## src/rtl/fetch_queue_if.sv

```systemverilog
// Fetch-queue bus: instruction-memory request/response, redirect and decode handshakes.
// master = fetch_queue side, slave = memory/decode/branch environment side.
interface fetch_queue_if;
  logic        imem_req;
  logic [31:0] imem_addr;
  logic        imem_ready;
  logic        imem_rvalid;
  logic [31:0] imem_rdata;
  logic        redirect;
  logic [31:0] redirect_pc;
  logic        dec_valid;
  logic        dec_ready;
  logic [31:0] dec_pc;
  logic [31:0] dec_instr;
  logic        empty;
  logic        full;

  modport master (
    output imem_req, imem_addr, dec_valid, dec_pc, dec_instr, empty, full,
    input  imem_ready, imem_rvalid, imem_rdata, redirect, redirect_pc, dec_ready
  );

  modport slave (
    input  imem_req, imem_addr, dec_valid, dec_pc, dec_instr, empty, full,
    output imem_ready, imem_rvalid, imem_rdata, redirect, redirect_pc, dec_ready
  );
endinterface

```

## src/rtl/fetch_queue.sv

```systemverilog
// Instruction prefetch queue: sequential fetch, in-order response FIFO, redirect flush/drain.
// Optional macro FETCH_QUEUE_BYPASS_EN forwards a response straight to decode when the FIFO is empty.
module fetch_queue #(
  parameter int          DEPTH    = 4,
  parameter int          MAX_OUT  = 2,
  parameter logic [31:0] RESET_PC = 32'h0000_0000
) (
  input  logic         clk,
  input  logic         reset,
  fetch_queue_if.master bus
);

  localparam int AW = $clog2(DEPTH);
  localparam int CW = $clog2(DEPTH + 1);
  localparam logic [CW-1:0] DEPTH_C   = CW'(DEPTH);
  localparam logic [CW-1:0] MAX_OUT_C = CW'(MAX_OUT);

  localparam logic [0:0] RUN   = 1'b0;
  localparam logic [0:0] DRAIN = 1'b1;

  typedef struct packed {
    logic [31:0] pc;
    logic [31:0] instr;
  } entry_t;

  logic [0:0]    state_q;
  logic [31:0]   fetch_pc_q;
  logic [31:0]   resp_pc_q;
  logic [CW-1:0] count_q;
  logic [CW-1:0] outstanding_q;
  logic [CW-1:0] stale_q;
  logic [AW-1:0] wr_ptr_q;
  logic [AW-1:0] rd_ptr_q;
  entry_t        mem_q [DEPTH];

  logic          run;
  logic          rsp_ok;
  logic [CW:0]   in_use;
  logic          can_issue;
  logic          accept;
  logic          fifo_empty;
  logic          bypass;
  logic          bypass_take;
  logic          pop;
  logic          push;
  logic          resp_adv;
  logic [CW-1:0] out_next;
  logic [31:0]   target;
  entry_t        head;

  assign run        = (state_q == RUN);
  assign fifo_empty = (count_q == '0);
  assign target     = bus.redirect_pc & ~32'h3;

  // Responses with nothing outstanding are protocol errors and are ignored everywhere.
  assign rsp_ok = bus.imem_rvalid && (outstanding_q != '0);

  // Credit rule: never let queued plus in-flight entries exceed the FIFO, so every response lands.
  assign in_use    = {1'b0, count_q} + {1'b0, outstanding_q};
  assign can_issue = (in_use < {1'b0, DEPTH_C}) && (outstanding_q < MAX_OUT_C);

  assign bus.imem_req  = reset && run && !bus.redirect && can_issue;
  assign bus.imem_addr = fetch_pc_q;
  assign accept        = bus.imem_req && bus.imem_ready;

`ifdef FETCH_QUEUE_BYPASS_EN
  assign bypass = fifo_empty && run && !bus.redirect && rsp_ok;
`else
  assign bypass = 1'b0;
`endif

  assign head          = mem_q[rd_ptr_q];
  assign bus.dec_valid = !fifo_empty || bypass;
  assign pop           = !fifo_empty && bus.dec_ready;
  assign bypass_take   = bypass && bus.dec_ready;

  // NOTE: the FIFO storage is never reset, so head data is forced to zero whenever the FIFO is empty.
  always_comb begin
    bus.dec_pc    = '0;
    bus.dec_instr = '0;
    if (!fifo_empty) begin
      bus.dec_pc    = head.pc;
      bus.dec_instr = head.instr;
    end else if (bypass) begin
      bus.dec_pc    = resp_pc_q;
      bus.dec_instr = bus.imem_rdata;
    end
  end

  assign bus.empty = fifo_empty;
  assign bus.full  = (count_q == DEPTH_C);

  assign resp_adv = run && rsp_ok && !bus.redirect;
  assign push     = resp_adv && !bypass_take;
  assign out_next = outstanding_q + CW'(accept) - CW'(rsp_ok);

  // NOTE: all state registers use non-blocking assignments so every update sees pre-edge values.
  always_ff @(posedge clk or negedge reset) begin
    if (!reset) begin
      state_q       <= RUN;
      fetch_pc_q    <= RESET_PC;
      resp_pc_q     <= RESET_PC;
      count_q       <= '0;
      outstanding_q <= '0;
      stale_q       <= '0;
      wr_ptr_q      <= '0;
      rd_ptr_q      <= '0;
    end else if (bus.redirect) begin
      // Every request still in flight after this edge belongs to the abandoned path.
      outstanding_q <= out_next;
      stale_q       <= out_next;
      state_q       <= (out_next != '0) ? DRAIN : RUN;
      fetch_pc_q    <= target;
      resp_pc_q     <= target;
      count_q       <= '0;
      wr_ptr_q      <= '0;
      rd_ptr_q      <= '0;
    end else begin
      outstanding_q <= out_next;
      count_q       <= count_q + CW'(push) - CW'(pop);
      if (accept)   fetch_pc_q <= fetch_pc_q + 32'd4;
      if (resp_adv) resp_pc_q  <= resp_pc_q + 32'd4;
      if (push)     wr_ptr_q   <= wr_ptr_q + 1'b1;
      if (pop)      rd_ptr_q   <= rd_ptr_q + 1'b1;
      if (state_q == DRAIN) begin
        if (stale_q == '0) begin
          state_q <= RUN;
        end else if (rsp_ok) begin
          stale_q <= stale_q - 1'b1;
          if (stale_q == CW'(1)) state_q <= RUN;
        end
      end
    end
  end

  always_ff @(posedge clk) begin
    if (push) mem_q[wr_ptr_q] <= '{pc: resp_pc_q, instr: bus.imem_rdata};
  end

endmodule

```

## src/flat_wrapper.sv

```systemverilog
// flat-port wrapper written by rule: the top's interface ports become plain ports
module fetch_queue_flat 
#(
  parameter int          DEPTH    = 4,
  parameter int          MAX_OUT  = 2,
  parameter logic [31:0] RESET_PC = 32'h0000_0000
)
  (clk, reset, bus_imem_req, bus_imem_addr, bus_dec_valid, bus_dec_pc, bus_dec_instr, bus_empty, bus_full, bus_imem_ready, bus_imem_rvalid, bus_imem_rdata, bus_redirect, bus_redirect_pc, bus_dec_ready);
  fetch_queue_if bus_i ();
  input  logic clk;
  input  logic reset;
  output wire logic [$bits(bus_i.imem_req)-1:0] bus_imem_req;
  output wire logic [$bits(bus_i.imem_addr)-1:0] bus_imem_addr;
  output wire logic [$bits(bus_i.dec_valid)-1:0] bus_dec_valid;
  output wire logic [$bits(bus_i.dec_pc)-1:0] bus_dec_pc;
  output wire logic [$bits(bus_i.dec_instr)-1:0] bus_dec_instr;
  output wire logic [$bits(bus_i.empty)-1:0] bus_empty;
  output wire logic [$bits(bus_i.full)-1:0] bus_full;
  input wire logic [$bits(bus_i.imem_ready)-1:0] bus_imem_ready;
  input wire logic [$bits(bus_i.imem_rvalid)-1:0] bus_imem_rvalid;
  input wire logic [$bits(bus_i.imem_rdata)-1:0] bus_imem_rdata;
  input wire logic [$bits(bus_i.redirect)-1:0] bus_redirect;
  input wire logic [$bits(bus_i.redirect_pc)-1:0] bus_redirect_pc;
  input wire logic [$bits(bus_i.dec_ready)-1:0] bus_dec_ready;
  assign bus_imem_req = bus_i.imem_req;
  assign bus_imem_addr = bus_i.imem_addr;
  assign bus_dec_valid = bus_i.dec_valid;
  assign bus_dec_pc = bus_i.dec_pc;
  assign bus_dec_instr = bus_i.dec_instr;
  assign bus_empty = bus_i.empty;
  assign bus_full = bus_i.full;
  assign bus_i.imem_ready = bus_imem_ready;
  assign bus_i.imem_rvalid = bus_imem_rvalid;
  assign bus_i.imem_rdata = bus_imem_rdata;
  assign bus_i.redirect = bus_redirect;
  assign bus_i.redirect_pc = bus_redirect_pc;
  assign bus_i.dec_ready = bus_dec_ready;
  fetch_queue #(.DEPTH(DEPTH), .MAX_OUT(MAX_OUT), .RESET_PC(RESET_PC)) u_core (.clk(clk), .reset(reset), .bus(bus_i));
endmodule
```

## config.mk

```make
export PLATFORM = ihp-sg13g2
export DESIGN_NAME = fetch_queue_flat
export DESIGN_NICKNAME = d
export VERILOG_FILES = /design/src/rtl/fetch_queue_if.sv /design/src/rtl/fetch_queue.sv /design/src/flat_wrapper.sv
export SDC_FILE = /design/constraint.sdc
export NUM_CORES = 1
export LEC_CHECK = 0
export ABC_CLOCK_PERIOD_IN_PS = 2800
export BUFFER_PORTS_ARGS = -buffer_cell sg13g2_buf_2
export CAP_MARGIN = 20
export CORE_MARGIN = 17
export CORE_UTILIZATION = 55
export CTS_CLUSTER_DIAMETER = 100
export DETAILED_ROUTE_END_ITERATION = 7
export PLACE_DENSITY = 0.84
export SETUP_SLACK_MARGIN = 0.3
export SYNTH_ARGS = -nofsm -noshare
export SYNTH_HDL_FRONTEND = slang
export SYNTH_SLANG_ARGS = --single-unit
```

## constraint.sdc

```tcl
create_clock -name clk -period 2.8 [get_ports clk]
set_clock_uncertainty 0.15 [all_clocks]
set_input_delay 0.14 -clock clk [delete_from_list [all_inputs] [get_ports clk]]
set_output_delay 0.14 -clock clk [all_outputs]
set_load 0.02 [all_outputs]
```

==> results by group <==
STA
  • Max transition margin: 79.9%
  • Final worst setup slack: 0.617 ns
  • RSZ-0062 raised after global routing: no
  • Max Clock Freq: 458 MHz
  • Final setup fails: 0
  • Fin. max-slew vios: 0
  • Worst-Margin Slew: 0.503 ns
  • Minimum clock period: 2.18 ns
  • Setup_tns: 0 ns
  • Final period utilization: 78.0%
  • Endpoints failing hold: 0
  • Max-fanout violation count: 0

Synth
  • Yosys cell types: 35
  • #FFs+latches synth: 322
  • Synth top area cells: dfrbpq_1 55%, mux2_1 17%, mux4_1 8.3%
  • Synth Flop Type: dfrbpq_1
  • Yosys top cell area share: 55.1%
  • Cells after Synth: 1201
  • Yosys warning total: 1
  • Synth Cell Area: 0.0286 mm²
  • Post-Syn Area per Cell: 23.8 µm²
  • Cell taking the most area after synthesis: dfrbpq_1
  • Sequential area share after synthesis: 55.1%

Drt
  • Antenna-violating nets left: 0
  • # DRC: 0
  • Routed WL: 53.6 mm
  • Avg WL per Cell: 30.7 µm
  • DRT Pass-1 Iters: 5
  • Via Count: 10600
  • Via density per instance: 6.09
  • Iter 0 DRT Violations: 614

Power
  • Clock network power share: 31.3%
  • Worst VDD drop: 4.94 mV
  • Switching power: 2.21 mW
  • Switching Fraction: 16.8%
  • Leakage: 1270 nW
  • Sequential power share: 56.8%
  • Pint: 11.0 mW
  • Combinational Power Share: 11.9%
  • Pwr/cell area: 378 mW/mm²

Worst setup path
  • R2R depth: 7
  • Critical path class: in -> reg
  • RR Startpoint: u_core.outstanding_q[2]
  • CP Data Arrival Time: 2.23 ns
  • Stages on the worst setup path: 10
  • Critical Path, Cell by Cell: dlygate4sd3_1 -> buf_2 -> buf_1 -> nor4_2 -> nand4_1 -> buf_2 -> buf_1 -> nor3_1 -> nand4_1 -> nand4_1
  • CP bufs+invs: 5
  • Startpoint types: primary input
  • Crit. End Element: register
  • Worst setup path start: bus_redirect
  • CP Data Required Time: 2.84 ns
  • CP dominant cell by count: nand4_1
  • Slowest library cell on the worst path: nand4_1
  • Critical path peak fanout: 8
  • Worst R2R End: u_core.mem_q[0][11]
  • CP max stage delay: 0.47 ns
  • Worst reg-to-reg setup slack: 0.67 ns
  • CP top delay family: buffers and inverters

Place
  • HPWL after DPL: 39.0 mm
  • DP Worst Slack: 0.703 ns
  • GP Congestion: 0.542
  • Placed insts: 1620
  • Count of input and output buffers: 163

Hold path
  • Hold depth: 4
  • Worst hold endpoint: u_core.stale_q[0]
  • Worst Hold Class: in -> reg
  • Hold Crit Start: bus_imem_rvalid

Floorplan
  • Tap Count: 0
  • Die Ht: 262 µm
  • I/O pin cnt: 170
  • Die Wd: 262 µm
  • Core footprint: 0.0507 mm²
  • Initial Utilization: 56.4%
  • Die ar.: 0.0687 mm²
  • Rows: 59

Global route
  • Vias in the first global route: 11300
  • First-pass GRT wire length: 82.6 mm
  • Largest net degree at the start of global routing: 9
  • Antenna violations before repair: 0
  • Total grt overflow: 0
  • Global Route Usage Sum: 10.1%

Final layout
  • NumNets Final: 1807
  • Layout Utilization: 68.7%
  • Most frequent cells in the layout: 322 x dfrbpq_1, 263 x mux2_1, 248 x tiehi
  • Commonest non-fill, non-tap cell in the layout: dfrbpq_1
  • Layout Area Growth over Synthesis: 21.9%
  • N_diodes: 0
  • FILL cells: 2104
  • Share of cells above drive strength 1: 13.8%
  • Non-filler cells, final: 1743

Clocking
  • Clock Tree Root: buf_8
  • Clock Pin Slew Worst Setup and Hold Paths: 0.03 ns
  • Clock tree buffer depth: 3
  • Worst skew pair latency: 0.32 ns
  • TritonCTS clock tree: built
  • Inserted Clock Buffers: 50
  • H-tree depth: 3
  • CTS Sinks: 322

Status
  • Status: complete, no violations

Flow run
  • Max-cap viol count: 0
[state kept, by name, indices dropped and copies added (netlist names)]
| name | count |
|---|---|
| u_core.resp_pc_q | 30 |
| u_core.state_q | 1 |
| u_core.count_q | 3 |
| u_core.rd_ptr_q | 2 |
| u_core.stale_q | 3 |
| u_core.outstanding_q | 3 |
| u_core.bus.imem_addr | 30 |
| u_core.wr_ptr_q | 2 |
| u_core.mem_q | 248 |
[logic make-up after synthesis]
kind of cell / after synthesis / share of synthesized area, %
AO/OA/AOI/OAI: 72 / 2.41
XOR/XNOR: 40 / 2.03
buffers and inverters: 137 / 5.47
flip-flops: 322 / 55.1
multiplexers: 325 / 24.9
other: 2 / 0.0507
AND/OR/NAND/NOR: 303 / 9.95
[worst register-to-register path, stage delays in order, from the launching register on]
cell	delay, ns
dfrbpq_1	0.23
or3_1	0.21
nand3_1	0.34
nor3_1	0.20
buf_1	0.25
buf_2	0.23
buf_1	0.21
mux2_1	0.20
[synth_stat cells, drive strengths merged (13+ instances only)]
library cell and number:
xor2 13, nor4 14, nand4 28, mux2 263, inv 19, nand2 60
nor2 28, mux4 62, nor2b 68, and2 15, xnor2 27, o21ai 49
dfrbpq 322, buf 118, nand3 38
[worst max-delay path by stage]
stage | endpoint | slack, ns
after global placement | u_core.bus.imem_addr[30] | 0.79
after global routing | u_core.bus.imem_addr[30] | 0.49
after detailed placement | u_core.mem_q[0][11] | 0.70
after CTS | u_core.bus.imem_addr[30] | 0.66
final | u_core.bus.imem_addr[30] | 0.62
after floorplan | u_core.bus.imem_addr[31] | 1.39
[routing by layer]
| metal | wire length [µm] | global-route usage (%) |
|---|---|---|
| Metal2 | 29200 | 25.7 |
| Metal3 | 22700 | 15.3 |
| Metal4 | 1730 | 0.539 |
| Metal5 | 13 | 0 |
[power groups by stage]
stage	sequential, mW	combinational, mW	clock [mW]
finish	7.48	1.57	4.12
global route	7.53	1.68	4.30
CTS	7.48	1.56	4.14
detailed placement	7.52	1.48	0
global placement	7.48	1.45	0
floorplan	7.41	1.21	0
[through the flow]
step                hold WS [ns]  cell area (µm²)  power (mW)
detailed placement         0.126            31400        9.00
finish                    0.0341            34900        13.2
global placement           0.123            31400        8.93
floorplan                 0.0870            30400        8.62
CTS                      0.00249            34900        13.2
global route             0.00228            34900        13.5
[area by class of cell]
type | instances | area, µm² | share of cell area (%)
sequential | 322 | 15800 | 45.2
multi-input combinational | 740 | 11300 | 32.3
timing repair buffer | 352 | 3480 | 9.98
clock buffer | 58 | 2430 | 6.98
tie | 252 | 1830 | 5.24
inverter | 19 | 103 | 0.297
[repair_timing]
item,CTS,global route
setup buffers,0,0
endpoints found under the setup margin,0,0
hold buffers,65,0
endpoints found under the hold margin,195,0
gates resized for setup,0,0
No activity file was read; power rests on OpenSTA's default activity.
